### config.mk
export PLATFORM = asap7
export DESIGN_NAME = hazard_controller_flat
export DESIGN_NICKNAME = d
export VERILOG_FILES = /design/src/rtl/hazard_controller_if.sv /design/src/rtl/hazard_controller.sv /design/src/flat_wrapper.sv
export SDC_FILE = /design/constraint.sdc
export NUM_CORES = 1
export LEC_CHECK = 0
export BUFFER_PORTS_ARGS = -buffer_cell BUFx2_ASAP7_75t_R
export CAP_MARGIN = 20
export CORE_UTILIZATION = 50
export CORNER = TC
export DETAILED_ROUTE_END_ITERATION = 8
export PLACE_DENSITY = 0.82
export RECOVER_POWER = 50
export SLEW_MARGIN = 20
export SYNTH_ARGS = -nofsm -noshare
export SYNTH_HDL_FRONTEND = slang
export SYNTH_SLANG_ARGS = --single-unit
### constraint.sdc
# times in ps, capacitances in fF
create_clock -name clk -period 270 [get_ports clk]
set_input_delay 27 -clock clk [delete_from_list [all_inputs] [get_ports clk]]
set_output_delay 27 -clock clk [all_outputs]
set_load 1 [all_outputs]
### src/rtl/hazard_controller_if.sv
// Hazard-control bundle between the pipeline datapath and hazard_controller.
// The pipeline side uses the master modport and the controller uses the slave modport.
// When HAZARD_CTRL_PERF_EN is defined, the bundle also carries three performance counters.
interface hazard_controller_if #(
  parameter int ADDR_W = 32,
  parameter int REG_W  = 5
);
  logic              i_ic_miss;
  logic              i_dc_miss;
  logic              i_dec_valid;
  logic              i_dec_uses_rs;
  logic              i_dec_uses_rt;
  logic [REG_W-1:0]  i_dec_rs_addr;
  logic [REG_W-1:0]  i_dec_rt_addr;
  logic              i_ex_valid;
  logic              i_ex_is_load;
  logic [REG_W-1:0]  i_ex_rw_addr;
  logic              i_ex_mispredict;
  logic [ADDR_W-1:0] i_ex_recovery_target;

  logic              o_pc_stall;
  logic              o_i2d_stall;
  logic              o_i2d_flush;
  logic              o_d2e_stall;
  logic              o_d2e_flush;
  logic              o_e2m_stall;
  logic              o_e2m_flush;
  logic              o_m2w_stall;
  logic              o_m2w_flush;
  logic              o_redirect;
  logic [ADDR_W-1:0] o_redirect_pc;
`ifdef HAZARD_CTRL_PERF_EN
  logic [31:0]       o_stall_cycles;
  logic [31:0]       o_lu_count;
  logic [31:0]       o_redirect_count;
`endif

  modport master (
`ifdef HAZARD_CTRL_PERF_EN
    input  o_stall_cycles, o_lu_count, o_redirect_count,
`endif
    output i_ic_miss, i_dc_miss, i_dec_valid, i_dec_uses_rs, i_dec_uses_rt,
           i_dec_rs_addr, i_dec_rt_addr, i_ex_valid, i_ex_is_load, i_ex_rw_addr,
           i_ex_mispredict, i_ex_recovery_target,
    input  o_pc_stall, o_i2d_stall, o_i2d_flush, o_d2e_stall, o_d2e_flush,
           o_e2m_stall, o_e2m_flush, o_m2w_stall, o_m2w_flush, o_redirect, o_redirect_pc
  );

  modport slave (
`ifdef HAZARD_CTRL_PERF_EN
    output o_stall_cycles, o_lu_count, o_redirect_count,
`endif
    input  i_ic_miss, i_dc_miss, i_dec_valid, i_dec_uses_rs, i_dec_uses_rt,
           i_dec_rs_addr, i_dec_rt_addr, i_ex_valid, i_ex_is_load, i_ex_rw_addr,
           i_ex_mispredict, i_ex_recovery_target,
    output o_pc_stall, o_i2d_stall, o_i2d_flush, o_d2e_stall, o_d2e_flush,
           o_e2m_stall, o_e2m_flush, o_m2w_stall, o_m2w_flush, o_redirect, o_redirect_pc
  );
endinterface

### src/rtl/hazard_controller.sv
// Central hazard controller: per-stage stall/flush and fetch redirection.
// Hazards are resolved by fixed priority, from highest to lowest:
// d-cache miss, pending redirect, mispredict, load-use, i-cache miss.
// A mispredict that fetch cannot accept is held in PEND until fetch is free.
// Optional feature macro: HAZARD_CTRL_PERF_EN adds saturating performance counters.
//
// state | meaning
// RUN   | normal operation, no redirect outstanding
// PEND  | mispredict target latched in tgt_q, waiting for fetch to accept it
module hazard_controller #(
  parameter int ADDR_W = 32,
  parameter int REG_W  = 5
) (
  input  logic           clk,
  input  logic           rst,
  hazard_controller_if.slave hz
);

  typedef enum logic {RUN, PEND} state_t;

  state_t            state_q, state_d;
  logic [ADDR_W-1:0] tgt_q, tgt_d;
  logic              mp, lu, lu_case;

  logic              pc_stall, i2d_stall, i2d_flush, d2e_stall, d2e_flush;
  logic              e2m_stall, e2m_flush, m2w_stall, m2w_flush, redirect;
  logic [ADDR_W-1:0] redirect_pc;

  assign mp = hz.i_ex_valid & hz.i_ex_mispredict;
  assign lu = hz.i_dec_valid & hz.i_ex_valid & hz.i_ex_is_load & (hz.i_ex_rw_addr != '0) &
              ((hz.i_dec_uses_rs & (hz.i_dec_rs_addr == hz.i_ex_rw_addr)) |
               (hz.i_dec_uses_rt & (hz.i_dec_rt_addr == hz.i_ex_rw_addr)));

  // State register and latched recovery target.
  always_ff @(posedge clk or posedge rst) begin
    if (rst) begin
      state_q <= RUN;
      tgt_q   <= '0;
    end else begin
      state_q <= state_d;
      tgt_q   <= tgt_d;
    end
  end

  // Priority resolution of hazards into stall/flush/redirect and the next state.
  always_comb begin
    pc_stall    = 1'b0;
    i2d_stall   = 1'b0;
    i2d_flush   = 1'b0;
    d2e_stall   = 1'b0;
    d2e_flush   = 1'b0;
    e2m_stall   = 1'b0;
    e2m_flush   = 1'b0;
    m2w_stall   = 1'b0;
    m2w_flush   = 1'b0;
    redirect    = 1'b0;
    redirect_pc = tgt_q;
    state_d     = state_q;
    tgt_d       = tgt_q;
    lu_case     = 1'b0;
    if (rst) begin
      redirect_pc = '0;
    end else if (hz.i_dc_miss) begin
      // Freeze everything up to M; the held EX branch is re-evaluated once the miss clears.
      pc_stall  = 1'b1;
      i2d_stall = 1'b1;
      d2e_stall = 1'b1;
      e2m_stall = 1'b1;
      m2w_flush = 1'b1;
    end else if (state_q == PEND) begin
      // Anything in EX now is on the wrong path, so its mispredict is ignored.
      i2d_flush = 1'b1;
      pc_stall  = hz.i_ic_miss;
      if (!hz.i_ic_miss) begin
        redirect = 1'b1;
        state_d  = RUN;
      end
    end else if (mp) begin
      i2d_flush = 1'b1;
      d2e_flush = 1'b1;
      if (!hz.i_ic_miss) begin
        redirect    = 1'b1;
        redirect_pc = hz.i_ex_recovery_target;
      end else begin
        pc_stall = 1'b1;
        tgt_d    = hz.i_ex_recovery_target;
        state_d  = PEND;
      end
    end else if (lu) begin
      lu_case   = 1'b1;
      pc_stall  = 1'b1;
      i2d_stall = 1'b1;
      d2e_flush = 1'b1;
    end else if (hz.i_ic_miss) begin
      pc_stall  = 1'b1;
      i2d_flush = 1'b1;
    end
  end

  assign hz.o_pc_stall    = pc_stall;
  assign hz.o_i2d_stall   = i2d_stall;
  assign hz.o_i2d_flush   = i2d_flush;
  assign hz.o_d2e_stall   = d2e_stall;
  assign hz.o_d2e_flush   = d2e_flush;
  assign hz.o_e2m_stall   = e2m_stall;
  assign hz.o_e2m_flush   = e2m_flush;
  assign hz.o_m2w_stall   = m2w_stall;
  assign hz.o_m2w_flush   = m2w_flush;
  assign hz.o_redirect    = redirect;
  assign hz.o_redirect_pc = redirect_pc;

`ifdef HAZARD_CTRL_PERF_EN
  logic [31:0] stall_cnt, lu_cnt, redir_cnt;

  // Saturating event counters for stall cycles, load-use stalls and redirects.
  always_ff @(posedge clk or posedge rst) begin
    if (rst) begin
      stall_cnt <= '0;
      lu_cnt    <= '0;
      redir_cnt <= '0;
    end else begin
      if (pc_stall && (stall_cnt != 32'hFFFF_FFFF)) stall_cnt <= stall_cnt + 32'd1;
      if (lu_case && (lu_cnt != 32'hFFFF_FFFF))     lu_cnt    <= lu_cnt + 32'd1;
      if (redirect && (redir_cnt != 32'hFFFF_FFFF)) redir_cnt <= redir_cnt + 32'd1;
    end
  end

  assign hz.o_stall_cycles   = stall_cnt;
  assign hz.o_lu_count       = lu_cnt;
  assign hz.o_redirect_count = redir_cnt;
`endif

endmodule

### src/flat_wrapper.sv
// flat-port wrapper written by rule: the top's interface ports become plain ports
module hazard_controller_flat 
#(
  parameter int ADDR_W = 32,
  parameter int REG_W  = 5
)
  (clk, rst, hz_i_ic_miss, hz_i_dc_miss, hz_i_dec_valid, hz_i_dec_uses_rs, hz_i_dec_uses_rt, hz_i_dec_rs_addr, hz_i_dec_rt_addr, hz_i_ex_valid, hz_i_ex_is_load, hz_i_ex_rw_addr, hz_i_ex_mispredict, hz_i_ex_recovery_target, hz_o_pc_stall, hz_o_i2d_stall, hz_o_i2d_flush, hz_o_d2e_stall, hz_o_d2e_flush, hz_o_e2m_stall, hz_o_e2m_flush, hz_o_m2w_stall, hz_o_m2w_flush, hz_o_redirect, hz_o_redirect_pc);
  hazard_controller_if #(.ADDR_W(ADDR_W), .REG_W(REG_W)) hz_i ();
  input  logic clk;
  input  logic rst;
  input wire logic [$bits(hz_i.i_ic_miss)-1:0] hz_i_ic_miss;
  input wire logic [$bits(hz_i.i_dc_miss)-1:0] hz_i_dc_miss;
  input wire logic [$bits(hz_i.i_dec_valid)-1:0] hz_i_dec_valid;
  input wire logic [$bits(hz_i.i_dec_uses_rs)-1:0] hz_i_dec_uses_rs;
  input wire logic [$bits(hz_i.i_dec_uses_rt)-1:0] hz_i_dec_uses_rt;
  input wire logic [$bits(hz_i.i_dec_rs_addr)-1:0] hz_i_dec_rs_addr;
  input wire logic [$bits(hz_i.i_dec_rt_addr)-1:0] hz_i_dec_rt_addr;
  input wire logic [$bits(hz_i.i_ex_valid)-1:0] hz_i_ex_valid;
  input wire logic [$bits(hz_i.i_ex_is_load)-1:0] hz_i_ex_is_load;
  input wire logic [$bits(hz_i.i_ex_rw_addr)-1:0] hz_i_ex_rw_addr;
  input wire logic [$bits(hz_i.i_ex_mispredict)-1:0] hz_i_ex_mispredict;
  input wire logic [$bits(hz_i.i_ex_recovery_target)-1:0] hz_i_ex_recovery_target;
  output wire logic [$bits(hz_i.o_pc_stall)-1:0] hz_o_pc_stall;
  output wire logic [$bits(hz_i.o_i2d_stall)-1:0] hz_o_i2d_stall;
  output wire logic [$bits(hz_i.o_i2d_flush)-1:0] hz_o_i2d_flush;
  output wire logic [$bits(hz_i.o_d2e_stall)-1:0] hz_o_d2e_stall;
  output wire logic [$bits(hz_i.o_d2e_flush)-1:0] hz_o_d2e_flush;
  output wire logic [$bits(hz_i.o_e2m_stall)-1:0] hz_o_e2m_stall;
  output wire logic [$bits(hz_i.o_e2m_flush)-1:0] hz_o_e2m_flush;
  output wire logic [$bits(hz_i.o_m2w_stall)-1:0] hz_o_m2w_stall;
  output wire logic [$bits(hz_i.o_m2w_flush)-1:0] hz_o_m2w_flush;
  output wire logic [$bits(hz_i.o_redirect)-1:0] hz_o_redirect;
  output wire logic [$bits(hz_i.o_redirect_pc)-1:0] hz_o_redirect_pc;
  assign hz_i.i_ic_miss = hz_i_ic_miss;
  assign hz_i.i_dc_miss = hz_i_dc_miss;
  assign hz_i.i_dec_valid = hz_i_dec_valid;
  assign hz_i.i_dec_uses_rs = hz_i_dec_uses_rs;
  assign hz_i.i_dec_uses_rt = hz_i_dec_uses_rt;
  assign hz_i.i_dec_rs_addr = hz_i_dec_rs_addr;
  assign hz_i.i_dec_rt_addr = hz_i_dec_rt_addr;
  assign hz_i.i_ex_valid = hz_i_ex_valid;
  assign hz_i.i_ex_is_load = hz_i_ex_is_load;
  assign hz_i.i_ex_rw_addr = hz_i_ex_rw_addr;
  assign hz_i.i_ex_mispredict = hz_i_ex_mispredict;
  assign hz_i.i_ex_recovery_target = hz_i_ex_recovery_target;
  assign hz_o_pc_stall = hz_i.o_pc_stall;
  assign hz_o_i2d_stall = hz_i.o_i2d_stall;
  assign hz_o_i2d_flush = hz_i.o_i2d_flush;
  assign hz_o_d2e_stall = hz_i.o_d2e_stall;
  assign hz_o_d2e_flush = hz_i.o_d2e_flush;
  assign hz_o_e2m_stall = hz_i.o_e2m_stall;
  assign hz_o_e2m_flush = hz_i.o_e2m_flush;
  assign hz_o_m2w_stall = hz_i.o_m2w_stall;
  assign hz_o_m2w_flush = hz_i.o_m2w_flush;
  assign hz_o_redirect = hz_i.o_redirect;
  assign hz_o_redirect_pc = hz_i.o_redirect_pc;
  hazard_controller #(.ADDR_W(ADDR_W), .REG_W(REG_W)) u_core (.clk(clk), .rst(rst), .hz(hz_i));
endmodule
# == Yosys cells after proc, flatten, opt, wreduce, memory -nomap -nowiden ==
# Index checks and enable logic that the tools add are counted.
# classes
muxes,34
n_mul,0
order_cmp,0
n_eq_ne,2
n_bitwise,11
n_addsub,0
div,0
shift,0
reduce_logical,3
# op_table
cell,count
32-bit 2-to-1 mux,5
1-bit 2-to-1 mux,29
5-bit == test,2
1-bit bitwise AND,7
5-bit AND reduction,1
5-bit nonzero test,1
1-bit inverter,3
2-bit AND reduction,1
1-bit OR,1
# word_totals
inputBits,57
romBits,0
output_inout_bits,42
memories,0
word_cells,52
latch_bits,0
regBits,33
ramBits,0

# == Logic depth before layout (Yosys ltp) ==
# Gate-level depths: netlist of run 1.
# logic_depth
ltp_word,9
depth_mapped,6
mapped_depth_nobuf,4

# == Worst setup path before layout of run 1 ==
# OpenSTA, ideal clock, no wires.
# synth_timing
path_type,register to output
start,register u_core.state_q
end,output hz_o_redirect_pc[10]
arrival_time_ps,211.5
stages_incl_launch_ff,6
path_slack_ps,31.5
required_time_ps,243.0
path_cell_list,DFFASRHQNx1 -> INVx1 -> OR4x1 -> BUFx6f -> BUFx2 -> OA211x2
# synth_between
elab_chain_len,3
# synth_rtl
element,line,source
start: declaration,hazard_controller.sv:21,"state_t state_q, state_d;"
start signal: assignment,hazard_controller.sv:40,state_q <= state_d;
32-bit 2-to-1 mux,hazard_controller.sv:70,end else if (state_q == PEND) begin
32-bit 2-to-1 mux,hazard_controller.sv:63,end else if (hz.i_dc_miss) begin
32-bit 2-to-1 mux,hazard_controller.sv:61,if (rst) begin
end: declaration,flat_wrapper.sv:33,output wire logic [$bits(hz_i.o_redirect_pc)-1:0] hz_o_redirect_pc;
# Every way passes these cells.

# == Worst setup path after layout of run 1 ==
# layout_timing
start,register u_core.state_q
end,output hz_o_redirect_pc[12]
# The elaborated chain is that of the path after synthesis.

==> summary.txt, run 1 <==
Inserted Clock Buffers - 5
I/O pin count - 99
Hold Path Depth - 3
Final worst setup slack - -40.5 ps
Avg Synthesized Cell Area - 0.144 µm²
Pwr dens - 12,100 nW/µm²
Antenna cells - 0
TritonCTS clock tree - done
TritonCTS Sinks - 33
Slew margin rel. - 0.715
CTS clock-pin slew for the worst setup and hold paths - 30 ps
Reg2reg setup slack - 39 ps
Critical Path RT - 243 ps
Critical-path top delay cell - DFFASRHQNx1
Hold EP - u_core.state_q$_DFFE_PP0P_
DRT Pass-1 Iters - 4
Worst reg-to-reg path cell count - 5
Hold Vio Cnt, Final - 0
Post-synthesis async set-or-reset flop share - 1.00
Number of global-route vias before repair - 2,574
MaxCap Viol Count - 0
Run status - finished with violations
WP data arrival - 284 ps
Worst clock skew - 3.65 ps
Pin count of the biggest net entering global routing - 41
CTS Buffer Depth - 2
R2r startpoint - u_core.state_q$_DFFE_PP0P_
Max Clk Rate - 3.22 GHz
Cell Chain, Critical Path - INVx1 > OR4x1 > BUFx10 > NAND2x1 > OA211x2 > BUFx2
Hold wc startpoint - hz_i_dc_miss
Main flop type after synthesis - DFFASRHQNx1
Leading area contributor after synthesis - DFFASRHQNx1
GRT Overall Usage - 0.0821
Critical Path Source Type - flop
Failing checks - setup timing
Drt wl/cell - 1.50 µm
Most common cell in the netlist - NAND2x1
Residual DRC - 0
Max-slew violations - 0
Placer congestion estimate - 0.534
Die W - 10.0 µm
Fin nets - 436
HP Class - in -> reg
# H-tree levels - 2
Clock latency on the worst-skew pair - 50 ps
PortBufs - 96
Vias/cell - 6.10
Synth unique cells - 26
Vias - 2,671
DIE AREA - 100 µm²
Post-Syn Area - 32.0 µm²
Global-route wire length before repair - 1.08 mm
Yosys warns - 1
Post-synth top area share - 0.391
Fin Hold WS - 6.01 ps
Synthesis-to-finish area growth - 37.8%
RR Endpoint - u_core.tgt_q[13]$_DFFE_PP0P_
Placed cells - 396
Initial DRC count - 35
Synth Instances - 223
Maximum fanout along the worst path - 36
Crit path kind - reg -> out
Top cells by count, synth - NAND2x1, DFFASRHQNx1, OA211x2, OA21x2
Starting Density - 0.515
Routed Antenna Nets - 0
Final TNS setup - -1117 ps
Seq cells post-synth - 33
Hpwl dp - 477 µm
Fin cells - 438
Top cells by area, synth - DFFASRHQNx1, NAND2x1, OA211x2
Final min period - 311 ps
Lkg Pwr - 32.5 nW
CP max stage delay - 64 ps
Crit. End Element - output pin
Worst Setup SP - u_core.state_q$_DFFE_PP0P_
Fin crit share - 1.15
Final setup violating endpoints - 32
Slew @ Worst Pin - 91.4 ps
CTS root buf - BUFx2
Die height - 10.0 µm
Post-synthesis sequential area ratio - 0.391
VDD IR-drop max - 0.00307 V
Fillcell total - 345
Site Rows - 29
Fraction of layout cells with a size suffix above 1 - 0.597
RSZ-0062 raised after global routing - true
WL final - 655 µm
Core area - 62.2 µm²
Congestion Overflow GR - 0
## sequential cells by signal, indices dropped and copies added (netlist names)
signal	cells
u_core.tgt_q	32
u_core.state_q	1
## per-stage QoR
stage	util	instance area [µm²]	setup WS (ps)	total power, mW
after detailed placement	0.653	40.6	26.0	0.422
after global placement	0.653	40.6	28.1	0.419
final	0.710	44.1	-40.5	0.535
after global routing	0.710	44.1	-48.4	0.552
after floorplan	-	33.5	31.5	0.370
after CTS	0.708	44.0	-33.6	0.535
## what timing repair did
action                                 4_1_cts  5_1_grt
endpoints found under the hold margin       35        0
setup endpoints to repair                   32       34
pin swaps                                    0        0
resized for setup                            1        3
hold buffers                                34        0
setup buffers                                0        0
## worst max-delay path by stage
stage,to
detailed placement,hz_o_redirect_pc[12]
floorplan,hz_o_redirect_pc[10]
global placement,hz_o_redirect_pc[14]
finish,hz_o_redirect_pc[12]
global route,hz_o_redirect_pc[17]
CTS,hz_o_redirect_pc[12]
## power breakdown
part	switching [mW]	internal (mW)
clock	0.0482	0.0589
sequential	0.0328	0.188
combinational	0.0729	0.134
total	0.154	0.381
## layout make-up
cell class	count	area, µm²	share of cell area
sequential	33	12.5	0.283
timing repair buffer	137	10.5	0.238
clock buffer	8	0.919	0.0208
multi-input combinational	163	16.8	0.381
inverter	4	0.175	0.00396
tap	58	1.69	0.0383
tie	35	1.53	0.0347
## cell families (layout without fill, tap and decap cells)
kind of cell	count (synthesis)	in the layout	synth area share
AND/OR/NAND/NOR	82	82	0.227
AO/OA/AOI/OAI	71	71	0.245
flip-flops	33	33	0.391
buffers and inverters	25	149	0.0838
XOR/XNOR	10	10	0.0501
other	2	35	0.00273
## cell usage in the layout, fill, tap and decap left out, drive strengths merged, types with 3 or more instances in the layout
| cell type | Yosys | layout |
|---|---|---|
| AND2 | 5 | 5 |
| AND4 | 3 | 3 |
| BUF | 21 | 145 |
| DFFASRHQN | 33 | 33 |
| INV | 4 | 4 |
| NAND2 | 65 | 65 |
| OA21 | 32 | 32 |
| OA211 | 32 | 32 |
| TIEHI | 1 | 33 |
| XNOR2 | 10 | 10 |
## layer usage
metal / wire length (µm) / global-route usage
M7: 0 / 0
M6: 0 / 0
M5: 44 / 0.0364
M4: 76 / 0.0448
M3: 304 / 0.155
M2: 230 / 0.168
## worst max-delay path, delay by kind of cell (launching register included)
kind | cells | cell delay [ps]
DFF | 1 | 64
buffers and inverters | 3 | 69
AOI/OAI and AO/OA | 1 | 28
and+or+nand+nor | 2 | 62
Power figures use the tool's default switching activity.
==> inputs of run 2 (changes only) <==
- CAP_MARGIN: 20 -> not set
- SKIP_CTS_REPAIR_TIMING: not set -> 1
==> run 2 against run 1 <==
Total power is essentially flat. Sequential power is essentially flat. Clock power is essentially flat. Hold slack lost 1.2 ps. The run still ends with setup timing unresolved. Sequential cell count is the same. Core utilization is essentially flat. Maximum frequency grew 0.87%. Worst setup slack gained 2.7 ps. Non-clock buffer count grew 1. Register-to-register slack is essentially flat.
==> summary.txt, run 2 (same netlist as run 1, synthesis figures left out) <==
Finished Cell Area - 44.1 µm²
M3 WL - 303 µm
Pin count of the biggest net entering global routing - 41
Fin Hold WS - 4.85 ps
Sw Share - 0.287
CTS root buf - BUFx2
Global-route wire length before repair - 1.01 mm
Fin nets - 437
Maximum fanout along the worst path - 36
Combinational Power Share - 0.388
Cell Chain, Critical Path - INVx1 > OR4x1 > BUFx10 > NAND2x1 > OA211x2 > BUFx2
Top sig layer - M5
Routed Antenna Nets - 0
Slew @ Worst Pin - 107 ps
Critical Path RT - 243 ps
Hpwl dp - 477 µm
Die height - 10.0 µm
Vias/cell - 6.15
Post-Place Cell Area - 40.6 µm²
Core area - 62.2 µm²
WL final - 649 µm
Register area - 12.5 µm²
Footprint of the multi-input gates - 16.8 µm²
Hold Vio Cnt, Final - 0
Starting Density - 0.515
# H-tree levels - 2
VDD IR-drop max - 0.00333 V
Crit path kind - reg -> out
HP Class - in -> reg
Critical-path top delay cell - DFFASRHQNx1
Pwr dens - 12,100 nW/µm²
Top flop regs - u_core.tgt_q (32), u_core.state_q (1)
Failing checks - setup timing
DIE AREA - 100 µm²
Final setup violating endpoints - 32
Crit. End Element - output pin
Number of global-route vias before repair - 2,411
PortBufs - 96
CTS Buffer Depth - 2
Congestion Overflow GR - 0
DRT Pass-1 Iters - 2
Sequential Power Share - 0.413
TritonCTS clock tree - done
Initial DRC count - 53
Commonest non-fill, non-tap cells in the layout - BUFx2, NAND2x1, DFFASRHQNx1, TIEHIx1
Placer congestion estimate - 0.534
Max Clk Rate - 3.25 GHz
I/O pin count - 99
Final worst setup slack - -37.8 ps
Power share of the clock group - 0.199
Worst clock skew - 3.89 ps
DR WL M4 - 81 µm
Fillcell total - 336
Synthesis-to-finish area growth - 37.9%
Final min period - 308 ps
Residual DRC - 0
WL M2 - 229 µm
Most common cell after layout, fill and taps aside - BUFx2
Max reg flops - 32
Max-slew violations - 0
WP data arrival - 281 ps
Slew margin rel. - 0.665
Run status - finished with violations
Sw Pwr - 153 µW
GRT Overall Usage - 0.0773
Drt wl/cell - 1.48 µm
Antenna cells - 0
CTS clock-pin slew for the worst setup and hold paths - 30 ps
Clock latency on the worst-skew pair - 50 ps
TritonCTS Sinks - 33
Biggest register - u_core.tgt_q
RSZ-0062 raised after global routing - true
Fin crit share - 1.14
Inserted Clock Buffers - 5
Vias - 2,702
Critical Path Source Type - flop
Die W - 10.0 µm
Internal power - 381 µW
CP max stage delay - 64 ps
Fraction of layout cells with a size suffix above 1 - 0.598
MaxCap Viol Count - 0
Lkg Pwr - 32.6 nW
Site Rows - 29
run 2: routing by layer:
| layer | GRT usage | vias up |
|---|---|---|
| M1 | - | 1046 |
| M2 | 0.164 | 1431 |
| M3 | 0.141 | 174 |
| M4 | 0.0440 | 51 |
| M5 | 0.0326 | 0 |
| M6 | 0 | 0 |
| M7 | 0 | - |
run 2: worst max-delay path: cells and delay by family (launching register included):
family / cells / cell delay (ps)
buf+inv: 3 / 70
compound gates: 1 / 28
simple gates: 2 / 61
flops: 1 / 64
run 2: area by class of cell:
cell class | count | area share
flip-flops and latches | 33 | 0.283
multi-input cells | 163 | 0.381
inverters | 4 | 0.00396
clock buffers | 8 | 0.0208
repair buffers | 138 | 0.238
tie cells | 35 | 0.0347
well taps | 58 | 0.0383
run 2: final timing paths:
check	from	endpoint	slack [ps]	cells after the start
worst max-delay path	u_core.state_q$_DFFE_PP0P_	hz_o_redirect_pc[12]	-38	6
worst min-delay path	hz_i_dc_miss	u_core.state_q$_DFFE_PP0P_	5	3
worst max register to register	u_core.state_q$_DFFE_PP0P_	u_core.tgt_q[13]$_DFFE_PP0P_	39	5
worst min register to register	u_core.tgt_q[18]$_DFFE_PP0P_	u_core.tgt_q[18]$_DFFE_PP0P_	71	2
max in group asynchronous	rst	u_core.tgt_q[14]$_DFFE_PP0P_	135	5
min in group asynchronous	rst	u_core.tgt_q[28]$_DFFE_PP0P_	27	4
run 2: stage by stage:
stage | setup TNS (ps) | instances | setup slack [ps] | power [mW] | util
global route | -1413 | 439 | -46.8 | 0.552 | 0.710
finish | -1084 | 439 | -37.8 | 0.535 | 0.710
CTS | -1057 | 404 | -35.9 | 0.527 | 0.667
detailed placement | 0 | 396 | 26.0 | 0.422 | 0.653
floorplan | 0 | 256 | 31.5 | 0.370 | -
global placement | 0 | 396 | 28.1 | 0.419 | 0.653
run 2: power by group through the flow:
| stage | combinational (mW) | clock (mW) | sequential (mW) |
|---|---|---|---|
| 2_1_floorplan | 0.147 | 0 | 0.222 |
| 3_3_place_gp | 0.195 | 0 | 0.224 |
| 3_5_place_dp | 0.198 | 0 | 0.225 |
| 4_1_cts | 0.198 | 0.108 | 0.220 |
| 5_1_grt | 0.218 | 0.111 | 0.223 |
| 6_report | 0.208 | 0.107 | 0.221 |
==> inputs of run 3 (changes only) <==
- BUFFER_PORTS_ARGS: -buffer_cell BUFx2_ASAP7_75t_R -> -buffer_cell BUFx4_ASAP7_75t_R
- CORE_UTILIZATION: 50 -> 35
- PLACE_DENSITY: 0.82 -> not set
==> run 3 against run 2 <==
The run still ends with setup timing unresolved. Non-clock buffer count rose by 1. Total power fell by 0.21%. Maximum frequency fell by 1.4%. Count of clock-buffer cells in the layout fell by 1.
==> summary.txt, run 3 (same netlist as run 1, synthesis figures left out) <==
Run status - finished with violations
Failing checks - setup timing
TritonCTS clock tree - done
Worst reg-to-reg path cell count - 5
Starting Density - 0.356
RSZ-0062 raised after global routing - true
Crit path kind - reg -> out
Pwr dens - 11,400 nW/µm²
# H-tree levels - 2
TritonCTS Sinks - 33
Clock latency on the worst-skew pair - 50 ps
Post-Place Cell Area - 43.9 µm²
Hold Vio Cnt, Final - 0
Critical Path RT - 243 ps
Drt wl/cell - 1.53 µm
CTS Buffer Depth - 2
VDD IR-drop max - 0.00257 V
R2r startpoint - u_core.state_q$_DFFE_PP0P_
DR WL M4 - 65 µm
Reg2reg setup slack - 42 ps
Fin crit share - 1.16
Final min period - 312 ps
Final TNS setup - -1212 ps
WL final - 691 µm
MaxCap Viol Count - 0
Hpwl dp - 510 µm
Global-route wire length before repair - 1.09 mm
Initial DRC count - 90
Pin count of the biggest net entering global routing - 37
GRT Overall Usage - 0.0605
Fin Hold WS - 9.94 ps
Power Total - 534 µW
Final setup violating endpoints - 32
Site Rows - 35
Slew @ Worst Pin - 100 ps
Synthesis-to-finish area growth - 46.8%
Worst Setup SP - u_core.state_q$_DFFE_PP0P_
Max reg flops - 32
Fraction of layout cells with a size suffix above 1 - 0.594
DRT Pass-1 Iters - 2
Crit. End Element - output pin
Residual DRC - 0
Maximum fanout along the worst path - 36
WP data arrival - 285 ps
Inserted Clock Buffers - 5
Finished Cell Area - 47.0 µm²
Critical Path Source Type - flop
Commonest non-fill, non-tap cells in the layout - BUFx4, NAND2x1, BUFx2
CTS clock-pin slew for the worst setup and hold paths - 31 ps
Core area - 89.8 µm²
PortBufs - 96
CP Capture Point - hz_o_redirect_pc[20]
I/O pin count - 99
Lkg Pwr - 37.1 nW
Congestion Overflow GR - 0
Routed Antenna Nets - 0
Top sig layer - M5
WL M2 - 285 µm
Die W - 11.6 µm
RR Endpoint - u_core.tgt_q[18]$_DFFE_PP0P_
Antenna cells - 0
Biggest register - u_core.tgt_q
Die height - 11.6 µm
DIE AREA - 134 µm²
Vias/cell - 5.79
Max Clk Rate - 3.20 GHz
Placer congestion estimate - 0.511
Max-slew violations - 0
Worst clock skew - 3.47 ps
Most common cell after layout, fill and taps aside - BUFx4
Fin nets - 438
Final worst setup slack - -42.1 ps
CTS root buf - BUFx2
M3 WL - 302 µm
Slew margin rel. - 0.687
HP Class - in -> reg
Fillcell total - 484
Top flop regs - u_core.tgt_q (32), u_core.state_q (1)
Vias - 2,618
Number of global-route vias before repair - 2,378
## run 3: area by class of cell
type | instances | area [µm²] | area share
multi-input combinational | 163 | 16.7 | 0.356
timing repair buffer | 139 | 13.3 | 0.283
sequential | 33 | 12.5 | 0.266
tap | 70 | 2.04 | 0.0434
tie | 35 | 1.53 | 0.0326
clock buffer | 7 | 0.612 | 0.0130
inverter | 4 | 0.175 | 0.00372
clock inverter | 1 | 0.0729 | 0.00155
## run 3: worst min-delay path by stage
stage                             from                         end  slack, ps  cells after the start
after floorplan                    rst  u_core.state_q$_DFFE_PP0P_         37                      2
after global placement             rst  u_core.state_q$_DFFE_PP0P_         48                      2
after detailed placement           rst  u_core.state_q$_DFFE_PP0P_         49                      2
after CTS                          rst  u_core.state_q$_DFFE_PP0P_        -13                      2
after global routing      hz_i_dc_miss  u_core.state_q$_DFFE_PP0P_          7                      3
final                     hz_i_dc_miss  u_core.state_q$_DFFE_PP0P_         10                      3
## run 3: worst max-delay path, stage by stage, from the launching register on
cell and delay (ps):
DFFASRHQNx1 65, INVx1 14, OR4x1 43, BUFx10 37, NAND2x1 16, OA211x2 28
BUFx4 24
## run 3: metal layers
layer / track usage / vias up
M1: - / 1048
M2: 0.133 / 1392
M3: 0.105 / 130
M4: 0.0383 / 48
M5: 0.0240 / 0
M6: 0 / 0
M7: 0 / -
## run 3: through the flow
| step | setup WS, ps | instances | utilization |
|---|---|---|---|
| global route | -54.5 | 452 | 0.523 |
| detailed placement | 17.1 | 410 | 0.489 |
| floorplan | 31.5 | 256 | - |
| CTS | -45.0 | 418 | 0.497 |
| finish | -42.1 | 452 | 0.523 |
| global placement | 17.4 | 410 | 0.489 |
## run 3: where the power goes
part | internal (mW) | switching (mW) | leakage [nW]
sequential | 0.188 | 0.0317 | 6.37
combinational | 0.157 | 0.0723 | 30.0
clock | 0.0363 | 0.0489 | 0.725
